$ cat config.mk
export PLATFORM = asap7
export DESIGN_NAME = calc_cmd_sequencer
export DESIGN_NICKNAME = d
export VERILOG_FILES = /design/src/rtl/calc_cmd_sequencer.sv
export SDC_FILE = /design/constraint.sdc
export NUM_CORES = 1
export LEC_CHECK = 0
export BUFFER_PORTS_ARGS = -buffer_cell BUFx3_ASAP7_75t_R
export CORE_UTILIZATION = 30
export CORNER = TC
export CTS_CLUSTER_SIZE = 24
export DETAILED_ROUTE_END_ITERATION = 16
export GPL_ROUTABILITY_DRIVEN = 0
export HOLD_SLACK_MARGIN = 8.0
export PLACE_DENSITY = 0.61
export SLEW_MARGIN = 40
export SYNTH_ARGS = -nofsm -noshare
export SYNTH_HDL_FRONTEND = slang
export SYNTH_SLANG_ARGS = --single-unit
export TNS_END_PERCENT = 50
$ cat constraint.sdc
# times in ps, capacitances in fF
create_clock -name clk -period 385 [get_ports clk]
set_input_delay 57.75 -clock clk [delete_from_list [all_inputs] [get_ports clk]]
set_output_delay 57.75 -clock clk [all_outputs]
set_load 3 [all_outputs]
$ cat src/rtl/calc_cmd_sequencer.sv
// Front-end for the 8-bit accumulator calculator: debounces the go button, queues
// {op, operand} on each press and issues them one at a time to the datapath.
`timescale 1ns/1ps

module calc_cmd_sequencer #(
  parameter logic [23:0] DEBOUNCE_CYCLES = 24'd10_000_000,
  parameter int unsigned FIFO_DEPTH      = 4
) (
  input  logic                          clk,
  input  logic                          rst_n,
  input  logic                          btn_go,
  input  logic [1:0]                    op_sel,
  input  logic [7:0]                    operand,
  input  logic                          run,
  input  logic                          flush,
  input  logic [7:0]                    dp_result,
  output logic                          exec_en,
  output logic [1:0]                    exec_op,
  output logic [7:0]                    exec_operand,
  output logic [7:0]                    result,
  output logic                          busy,
  output logic [$clog2(FIFO_DEPTH):0]   queue_count,
  output logic                          overflow_err
);

  localparam int unsigned PTR_W = $clog2(FIFO_DEPTH);
  localparam int unsigned CNT_W = PTR_W + 1;
  localparam logic [CNT_W-1:0] FULL_CNT = CNT_W'(FIFO_DEPTH);

  typedef enum logic [1:0] {ST_IDLE, ST_ISSUE, ST_WAIT} state_t;

  typedef struct packed {
    logic [1:0] op;
    logic [7:0] operand;
  } cmd_t;

  logic              sync1_q, sync2_q;
  logic              db_q, db_d;
  logic [23:0]       db_cnt_q, db_cnt_d;
  logic              push_ev, push_req, push_ok, pop;
  logic [PTR_W-1:0]  wr_ptr_q, rd_ptr_q;
  logic [CNT_W-1:0]  count_q;
  logic              overflow_q;
  cmd_t              mem_q [FIFO_DEPTH];
  cmd_t              head;
  cmd_t              exec_cmd_q;
  logic [7:0]        result_q;
  state_t            state_q, state_d;
  logic              load_cmd;

  // NOTE: non-blocking assignments make sync2_q take the old sync1_q, giving a true two-stage shift.
  always_ff @(posedge clk or negedge rst_n) begin
    if (!rst_n) begin
      sync1_q  <= 1'b0;
      sync2_q  <= 1'b0;
      db_q     <= 1'b0;
      db_cnt_q <= '0;
    end else begin
      sync1_q  <= btn_go;
      sync2_q  <= sync1_q;
      db_q     <= db_d;
      db_cnt_q <= db_cnt_d;
    end
  end

  // NOTE: every output of a combinational block gets a default first so no latch is inferred.
  always_comb begin
    db_d     = db_q;
    db_cnt_d = '0;
    if (sync2_q != db_q) begin
      if (db_cnt_q >= DEBOUNCE_CYCLES - 24'd1) begin
        db_d = sync2_q;
      end else if (db_cnt_q != '1) begin
        db_cnt_d = db_cnt_q + 24'd1;
      end else begin
        db_cnt_d = db_cnt_q;
      end
    end
  end

  // Press event fires in the cycle the debounced level commits its rise.
  assign push_ev  = db_d & ~db_q;
  assign push_req = push_ev & ~flush;
  assign pop      = (state_q == ST_ISSUE) & ~flush;
  assign push_ok  = push_req & ((count_q != FULL_CNT) | pop);
  assign head     = mem_q[rd_ptr_q];

  always_ff @(posedge clk or negedge rst_n) begin
    if (!rst_n) begin
      wr_ptr_q   <= '0;
      rd_ptr_q   <= '0;
      count_q    <= '0;
      overflow_q <= 1'b0;
    end else if (flush) begin
      wr_ptr_q   <= '0;
      rd_ptr_q   <= '0;
      count_q    <= '0;
      overflow_q <= 1'b0;
    end else begin
      if (push_ok) wr_ptr_q <= wr_ptr_q + PTR_W'(1);
      if (pop)     rd_ptr_q <= rd_ptr_q + PTR_W'(1);
      if (push_ok && !pop)      count_q <= count_q + CNT_W'(1);
      else if (pop && !push_ok) count_q <= count_q - CNT_W'(1);
      if (push_req && !push_ok) overflow_q <= 1'b1;
    end
  end

  // NOTE: queue storage has no reset; an entry is only read after the pointers say it was written.
  always_ff @(posedge clk) begin
    if (push_ok) mem_q[wr_ptr_q] <= '{op: op_sel, operand: operand};
  end

  always_comb begin
    state_d  = state_q;
    load_cmd = 1'b0;
    if (flush) begin
      state_d = ST_IDLE;
    end else begin
      case (state_q)
        ST_IDLE: begin
          if (count_q != '0 && run) begin
            state_d  = ST_ISSUE;
            load_cmd = 1'b1;
          end
        end
        ST_ISSUE: state_d = ST_WAIT;
        ST_WAIT:  state_d = ST_IDLE;
        default:  state_d = ST_IDLE;
      endcase
    end
  end

  always_ff @(posedge clk or negedge rst_n) begin
    if (!rst_n) begin
      state_q    <= ST_IDLE;
      exec_cmd_q <= '0;
      result_q   <= '0;
    end else begin
      state_q <= state_d;
      if (load_cmd) exec_cmd_q <= head;
      // The datapath settled at the close of ISSUE, so WAIT sees the new accumulator.
      if (state_q == ST_WAIT && !flush) result_q <= dp_result;
    end
  end

  assign exec_en      = (state_q == ST_ISSUE) & ~flush;
  assign exec_op      = exec_cmd_q.op;
  assign exec_operand = exec_cmd_q.operand;
  assign result       = result_q;
  assign busy         = (state_q != ST_IDLE) | (count_q != '0);
  assign queue_count  = count_q;
  assign overflow_err = overflow_q;

endmodule
==> results of run 1 <==
[stage by stage]
stage,setup WS (ps),util (%),hold slack (ps),instances,area (um^2)
floorplan,9.43,-,36.6,549,68.8
global placement,25.8,34.5,47.0,685,74.7
detailed placement,21.7,34.5,47.2,685,74.7
CTS,15.3,36.0,11.2,712,78.0
global route,1.81,36.4,9.62,717,78.9
finish,15.5,36.4,14.4,717,78.9
[power by group through the flow]
stage	sequential, mW	combinational, mW	clock (mW)
after floorplan	0.319	0.145	0
after global placement	0.323	0.210	0
after detailed placement	0.324	0.212	0
after CTS	0.314	0.214	0.228
after global routing	0.315	0.225	0.236
final	0.314	0.215	0.224
[cells by family after synthesis]
family                 Yosys count
AND/OR/NAND/NOR                181
buffers and inverters          104
other                            1
AO/OA/AOI/OAI                  108
flip-flops                      95
XOR/XNOR                         6
[metal layers]
layer	part of all wire, %	global-route usage [%]	vias to the layer above
M6	0	0	0
M7	0	0	-
M2	40	12.3	2531
M4	6.8	1.44	42
M5	3.0	1.81	0
M3	50	11.2	184
M1	-	-	1813
[worst max-delay path: stages (launching register included)]
cell and delay, ps:
DFFASRHQNx1 73, OR5x1 62, OAI21x1 25, AND3x1 48, OA211x2 37, BUFx6f 37
NAND2x1 40, OA21x2 38
[cell usage after synthesis (2+ instances only)]
master       instances  share of area, %
XOR2x2               4              0.97
AND3x1              62               8.2
XNOR2x2              2              0.48
NAND2x1             42               5.5
AND4x1               3              0.46
OR2x2                9               1.2
DFFASRHQNx1         55                31
DFFHQNx1            40                18
NOR2x1              17               2.2
OA21x2              13               2.0
OR4x2                2              0.35
OR5x1                4              0.70
INVx1               77               5.1
BUFx2               21               2.3
OAI21x1              8               1.4
OA211x2             29               5.1
AND2x2              12               1.6
OR4x1                2              0.31
BUFx3                4              0.53
OR3x1               21               2.8
AO21x1              52               6.8
AND3x2               3              0.46
AND5x1               2              0.35
[worst min path at each step]
stage               from     endpoint  slack, ps  cells past startpoint
3_5_place_dp     sync1_q      sync2_q         47                      1
6_report       op_sel[1]  mem_q[0][9]         14                      2
5_1_grt        op_sel[1]  mem_q[0][9]         10                      2
2_1_floorplan      rst_n  db_cnt_q[0]         37                      0
3_3_place_gp     sync1_q      sync2_q         47                      1
4_1_cts        op_sel[1]  mem_q[0][9]         11                      2
[placed cells by master, fill, tap and decap left out, drive strengths merged]
master     synthesis  layout
AOI211             1       1
DFFASRHQN         55      55
AND2              13      13
AO21              52      52
OAI22              1       1
AND5               2       2
OR3               21      21
OR4                4       4
AO221              1       1
AO33               1       1
TIEHI              1      55
AND3              65      65
NOR2              17      17
AOI221             1       1
XOR2               4       4
BUF               27      84
OA21              13      13
NAND2             42      42
OR2                9       9
OR5                4       4
DFFHQN            40      40
OAI21              8       8
AND4               3       3
NOR3               1       1
AO32               1       1
INV               77      80
XNOR2              2       2
OA211             29      29
[state kept, by name (all words and copies together), names as in the netlist, 2 cells and up]
signal        flops
mem_q            40
db_cnt_q         24
exec_operand      8
result            8
queue_count       3
exec_op           2
rd_ptr_q          2
state_q           2
wr_ptr_q          2
[final cells by class]
cell class / count / area (um^2)
Fill cell: 1015 / 138
Sequential cell: 95 / 32.5
Multi-Input combinational cell: 295 / 28.5
Timing Repair Buffer: 71 / 6.47
Inverter: 77 / 3.37
Tap cell: 108 / 3.15
Tie cell: 55 / 2.41
Clock buffer: 13 / 2.20
Clock inverter: 3 / 0.306
[timing repair]
item,CTS,global route
gates resized for setup,0,1
endpoints found under the hold margin,11,11
hold buffers,11,3
endpoints found under the setup margin,0,1
==> flow_summary.toml, run 1 <==
[layout]
nNetsFinal = 627
drive_gt1_share_pct = 26.9
syn2layout_area_growth_pct = 18.7
antenna_cells = 0

[sta]
skew_ps = 5.16
fin_crit_ps = 369
hold_violations = 0
slew_violations = 0
max_slew.worst_pin.slew_ps = 145
fin_crit_sh_pct = 96.0
slew_headroom_pct = 54.8
tns_ps = 0
fmax_mhz = 2710
finalSetupViolations = 0
rsz0062_at_grt = "no"

[logic_synthesis]
synth-adder-area-share_pct = 0
async_reset_ff_share_pct = 57.9
synth_seq_cells = 95
synth-xor-area-share_pct = 1.45
syn_area_per_cell_um2 = 0.134
synth_comb_area_leader = "simple AND/OR/NAND/NOR gates"
yosysWarningCount = 1
synth_cells = 495
yosys.area_share.simple_pct = 24.5
ys_seq_area_share_pct = 48.9
ys.flop_type = "DFFASRHQNx1"
syn_area_um2 = 66.5
synth-compound-area-share_pct = 16.7
synth_cell_types = 34

[floorplanning]
num_io_pins = 47
start_util_pct = 30.7
die-area_um2 = 285
core.rowCount = 54
die_y_um = 16.9
die_x_um = 16.9
core_um2 = 217

[min_path]
hp-class = "in -> reg"

[route]
drt-m2-wl_um = 519
wire_per_inst_um = 1.79
drt_pass1_iterations = 4
wl_m4_um = 87
drtIter0Drc = 128
wl_m3_um = 638
postRouteWirelength_um = 1290
ant_nets = 0
num_vias = 4570
drc = 0
viasPerCell = 6.37

[worst_setup_path]
rr_worst_depth = 7
cp-endpoint = "mem_q[3][0]"
cp-end-kind = "flip-flop"
r2r_slack_ps = 16
critPathLaunchType = "flip-flop"
r2r_end = "mem_q[3][0]"
cp_max_fo = 46
path_class = "reg -> reg"
crit_arrival_ps = 433
crit_required_ps = 449
worstSetupStartpoint = "db_cnt_q[2]"
worstReg2RegStart = "db_cnt_q[2]"

[place]
port_buffers = 46
hpwlAfterDp_um = 912

[clocking]
cts_buffer_depth = 2
cts_setup_buffers = 0
cts_made_buffers = 9
cts-root-buf = "BUFx4"
clk_latency_ps = 67
clkSinkCount = 95
htree_levels = 3
tritoncts = "done"
clk_pin_slew_ps = 30

[run_status]
outcome = "complete, no violations"

[power]
total_power_mw = 0.752
switching_share_pct = 30.8
pwr-share-comb_pct = 28.5
p_leak_nw = 63.6
peakVddDrop_mv = 2.39
power_frac_clock_pct = 29.7
internal_power_mw = 0.520
powerDensity_mw_per_mm2 = 9530
share_seq_of_total_power_pct = 41.7
power_switching_mw = 0.231

[global_routing]
grt_pass1_wl_um = 2020
grt_max_degree = 56
grt_pass1_vias = 4248
grt_overflow_total = 0
grt_use_total_pct = 5.50

[job]
drv_cap = 0
Note: power is estimated with default switching activity, not from simulation.
==> run 2: changes to the inputs <==
Settings changed: PLACE_DENSITY 0.61 to 0.59, SLEW_MARGIN 40 to not set.
Clock period 385 ps to 370 ps, I/O delays scaled along.
==> flow_summary.toml, run 2 (same netlist as run 1, synthesis figures left out) <==
[sta]
fmax_mhz = 2780
hold_violations = 0
fin_crit_sh_pct = 97.1
finalSetupViolations = 0
skew_ps = 5.63
slew_headroom_pct = 45.4
tns_ps = 0
rsz0062_at_grt = "no"
max_slew.worst_pin.slew_ps = 175
slew_violations = 0
fin_crit_ps = 359
worst_slack_ps = 10.8

[worst_setup_path]
worstReg2RegStart = "db_cnt_q[2]"
critPathLaunchType = "flip-flop"
cp-end-kind = "flip-flop"
crit_arrival_ps = 408
r2r_end = "db_cnt_q[15]"
cp_max_fo = 6
path_class = "reg -> reg"
r2r_slack_ps = 11
crit_required_ps = 419
rr_worst_depth = 7

[min_path]
hp-class = "in -> async"

[clocking]
clkSinkCount = 95
clk_latency_ps = 67
cts_resized = 0
cts-root-buf = "BUFx4"
cts_made_buffers = 9
tritoncts = "done"
clk_pin_slew_ps = 30
htree_levels = 3
cts_buffer_depth = 2

[run_status]
outcome = "complete, no violations"

[floorplanning]
num_io_pins = 47
die_x_um = 16.9
die-area_um2 = 285
core_um2 = 217
die_y_um = 16.9
core.rowCount = 54
start_util_pct = 30.7

[global_routing]
grt_pass1_wl_um = 2110
grt_max_degree = 56
grt_pass1_vias = 4392
grt_overflow_total = 0
grt_use_total_pct = 5.67

[place]
port_buffers = 46
dp.cells = 702
pre_cts_slack_ps = 17.1
hpwlAfterDp_um = 930

[layout]
stdcell_count = 728
layout_commonest_cell = "INVx1"
antenna_cells = 0
final_cell_mix = "INVx1, BUFx3, AND3x1"
largest_reg_flops = 40
nFillCells = 1092
syn2layout_area_growth_pct = 18.2
nNetsFinal = 638
largest_register = "mem_q"
reg_top3 = "mem_q: 40 flops, db_cnt_q: 24 flops"
drive_gt1_share_pct = 28.1

[route]
drtIter0Drc = 134
num_vias = 4683
wl_m3_um = 620
drc = 0
ant_nets = 0
viasPerCell = 6.43
postRouteWirelength_um = 1300
wire_per_inst_um = 1.78
drt-m2-wl_um = 535
drt_pass1_iterations = 4
wl_m4_um = 97

[power]
peakVddDrop_mv = 2.52
p_leak_nw = 64.0
total_power_mw = 0.714
powerDensity_mw_per_mm2 = 9090

[job]
drv_cap = 0
## run 2: cell types whose count changed in the layout (fill, tap and decap cells not counted), moves of 2 or more
cell / change
BUFx3: +16
BUFx2: -3
BUFx10: -2
BUFx24: -2
INVx3: +2
INVx4: +2
INVx6: -2
## run 2: final cells by class
cell class                      instances  area [um^2]  area share, %
Clock buffer                           11         1.17           1.49
Multi-Input combinational cell        295         28.4           36.2
Inverter                               77         3.37           4.29
Clock inverter                          5        0.394          0.501
Timing Repair Buffer                   82         7.14           9.10
Tap cell                              108         3.15           4.01
Sequential cell                        95         32.5           41.4
Tie cell                               55         2.41           3.06
## run 2: worst max-delay path, cell delays in order, from the launching register on
cell,delay [ps]
DFFASRHQNx1,75
OR5x1,61
BUFx3,30
OR5x1,54
OR3x1,42
OR3x1,38
NAND2x1,13
AND3x1,26
## run 2: layer usage
metal / share of wire (%) / track usage, %
M2: 41 / 13.5
M3: 48 / 10.9
M4: 7.5 / 1.44
M5: 3.4 / 2.04
M6: 0 / 0
M7: 0 / 0
## run 2: how the worst max path moves through the flow
stage | to | startpoint | slack (ps)
final | db_cnt_q[15] | db_cnt_q[2] | 11
after detailed placement | mem_q[0][9] | state_q[1] | 17
after global routing | mem_q[0][9] | state_q[1] | 2
after floorplan | db_cnt_q[22] | db_cnt_q[1] | -1
after CTS | db_cnt_q[15] | db_cnt_q[2] | 12
after global placement | db_cnt_q[15] | db_cnt_q[2] | 20
## run 2: where the power goes
group | internal, mW | switching [mW]
clock network | 0.0615 | 0.103
registers | 0.305 | 0.0183
logic | 0.111 | 0.115
## run 2: through the flow
| stage | instance area, um^2 | util [%] | hold WS, ps |
|---|---|---|---|
| detailed placement | 76.3 | 35.2 | 48.6 |
| global route | 78.5 | 36.3 | 8.96 |
| CTS | 78.5 | 36.3 | 11.4 |
| global placement | 76.3 | 35.2 | 47.4 |
| finish | 78.5 | 36.3 | 9.34 |
| floorplan | 68.8 | - | 34.3 |
## run 2: what timing repair did
action,4_1_cts,5_1_grt
hold endpoints to repair,9,0
setup endpoints to repair,0,0
setup buffers,0,0
hold buffers,10,0
==> run 3: changes to the inputs <==
--- a/config.mk
+++ b/config.mk
@@ -8,3 +8,3 @@
 export BUFFER_PORTS_ARGS = -buffer_cell BUFx3_ASAP7_75t_R
-export CORE_UTILIZATION = 30
+export CORE_UTILIZATION = 45
 export CORNER = TC
@@ -14,3 +14,3 @@
 export HOLD_SLACK_MARGIN = 8.0
-export PLACE_DENSITY = 0.59
+export PLACE_DENSITY = 0.76
 export SYNTH_ARGS = -nofsm -noshare
==> constraint.sdc (replaced) <==
# times in ps, capacitances in fF
create_clock -name clk -period 436 [get_ports clk]
set_input_delay 65.4 -clock clk [delete_from_list [all_inputs] [get_ports clk]]
set_output_delay 65.4 -clock clk [all_outputs]
set_load 2 [all_outputs]
==> flow_summary.toml, run 3 (same netlist as run 1, synthesis figures left out) <==
[floorplanning]
num_io_pins = 47
die-area_um2 = 200
die_x_um = 14.2
die_y_um = 14.2
start_util_pct = 46.3
core.rowCount = 44
core_um2 = 144

[sta]
fmax_mhz = 2500
slew_headroom_pct = 44.2
tns_ps = 0
fin_crit_sh_pct = 91.7
worst_slack_ps = 36.0
max_slew.worst_pin.slew_ps = 178
hold_violations = 0
slew_violations = 0
skew_ps = 4.72
finalSetupViolations = 0
fin_crit_ps = 400
rsz0062_at_grt = "no"

[power]
power_frac_clock_pct = 24.2
pwr-share-comb_pct = 29.0
powerDensity_mw_per_mm2 = 7800
power_switching_mw = 0.197
peakVddDrop_mv = 1.86
switching_share_pct = 33.3
share_seq_of_total_power_pct = 46.8
p_leak_nw = 59.1
internal_power_mw = 0.395

[route]
drt-m2-wl_um = 448
wl_m3_um = 580
ant_nets = 0
drc = 0
postRouteWirelength_um = 1180
drtIter0Drc = 144
wl_m4_um = 117
wire_per_inst_um = 1.73
viasPerCell = 6.69
drt_pass1_iterations = 4
num_vias = 4539

[layout]
antenna_cells = 0
final_cell_mix = "INVx1, AND3x1, DFFASRHQNx1, TIEHIx1, AO21x1"
drive_gt1_share_pct = 24.4
reg_top3 = "mem_q: 40 flops, db_cnt_q: 24 flops"
layout_commonest_cell = "INVx1"
stdcell_count = 678
fin_util_pct = 52.9
largest_register = "mem_q"
largest_reg_flops = 40
syn2layout_area_growth_pct = 14.3
nNetsFinal = 608
fin_area_um2 = 75.9
nFillCells = 728

[worst_setup_path]
r2r_end = "db_cnt_q[22]"
rr_worst_depth = 6
worstReg2RegStart = "db_cnt_q[0]"
path_class = "reg -> reg"
slowest_delay_ps = 80
r2r_slack_ps = 36
crit_arrival_ps = 451
crit_family = "simple AND/OR/NAND/NOR gates"
cp-end-kind = "flip-flop"
cp_max_fo = 8
critical_path.cell_chain = "OR5x1, OR4x2, OR4x2, OR3x1, XOR2x2, AND2x4"
crit_buf_inv = 0
crit_path_top_delay_cell = "DFFASRHQNx1"
crit_top_cell = "OR4x2"
crit_required_ps = 487
critPathLaunchType = "flip-flop"

[clocking]
htree_levels = 3
cts-root-buf = "BUFx4"
cts_made_buffers = 9
clk_latency_ps = 67
cts_setup_buffers = 0
tritoncts = "done"
cts_resized = 0
cts_hold_buf = 1
cts_buffer_depth = 2
clkSinkCount = 95
clk_pin_slew_ps = 30

[job]
drv_cap = 0

[min_path]
hp-class = "in -> reg"
min_to = "result[3]"
min_from = "dp_result[3]"
min_delay_path_depth = 2

[global_routing]
grt_pass1_vias = 4141
grt_use_total_pct = 7.36
grt_max_degree = 56
grt_pass1_wl_um = 1910
grt_overflow_total = 0

[place]
hpwlAfterDp_um = 809
port_buffers = 46
dp.cells = 659
placed_cell_area_um2 = 73.5
pre_cts_slack_ps = 44.8

[run_status]
outcome = "complete, no violations"
==> run 3: cell types whose count changed in the layout (fill, tap and decap cells not counted) <==
cell	before	now
CKINVDCx5p33	0	3
BUFx6f	2	0
BUFx8	1	0
INVx4	2	1
BUFx3	70	49
BUFx2	11	3
==> run 3: worst max path at each step <==
stage / cells past startpoint / end / start
finish: 6 / db_cnt_q[22] / db_cnt_q[0]
global route: 6 / db_cnt_q[22] / db_cnt_q[0]
CTS: 6 / db_cnt_q[22] / db_cnt_q[0]
detailed placement: 6 / db_cnt_q[22] / db_cnt_q[0]
global placement: 6 / db_cnt_q[22] / db_cnt_q[0]
floorplan: 7 / db_cnt_q[22] / db_cnt_q[0]
==> run 3: per-stage QoR <==
step / power [mW] / hold slack [ps]
2_1_floorplan: 0.398 / 44.2
6_report: 0.593 / 11.9
3_3_place_gp: 0.455 / 49.2
3_5_place_dp: 0.459 / 48.9
5_1_grt: 0.612 / 8.48
4_1_cts: 0.595 / 9.17
==> run 3: power by group through the flow <==
stage,combinational (mW),clock (mW),sequential [mW]
final,0.172,0.144,0.278
after global routing,0.181,0.151,0.279
after CTS,0.173,0.144,0.278
after detailed placement,0.172,0,0.286
after global placement,0.170,0,0.285
after floorplan,0.116,0,0.282
==> run 3: per-layer routing <==
metal	GRT usage, %	part of all wire, %
M6	0	0
M5	2.02	2.6
M7	0	0
M4	2.44	10
M3	14.7	49
M2	16.8	38
==> run 3: cell type report <==
| cell class | instances | area [um^2] | share of cell area [%] |
|---|---|---|---|
| Tie cell | 55 | 2.41 | 3.17 |
| Multi-Input combinational cell | 295 | 28.4 | 37.4 |
| Timing Repair Buffer | 52 | 4.51 | 5.93 |
| Tap cell | 88 | 2.57 | 3.38 |
| Inverter | 77 | 3.37 | 4.43 |
| Clock buffer | 9 | 0.919 | 1.21 |
| Clock inverter | 7 | 1.27 | 1.67 |
| Sequential cell | 95 | 32.5 | 42.8 |
==> run 3: worst reg2reg max path, stage delays in order, from the launching register on <==
cell and delay, ps:
DFFASRHQNx1 80, OR5x1 77, OR4x2 66, OR4x2 61, OR3x1 43, XOR2x2 39
AND2x4 18
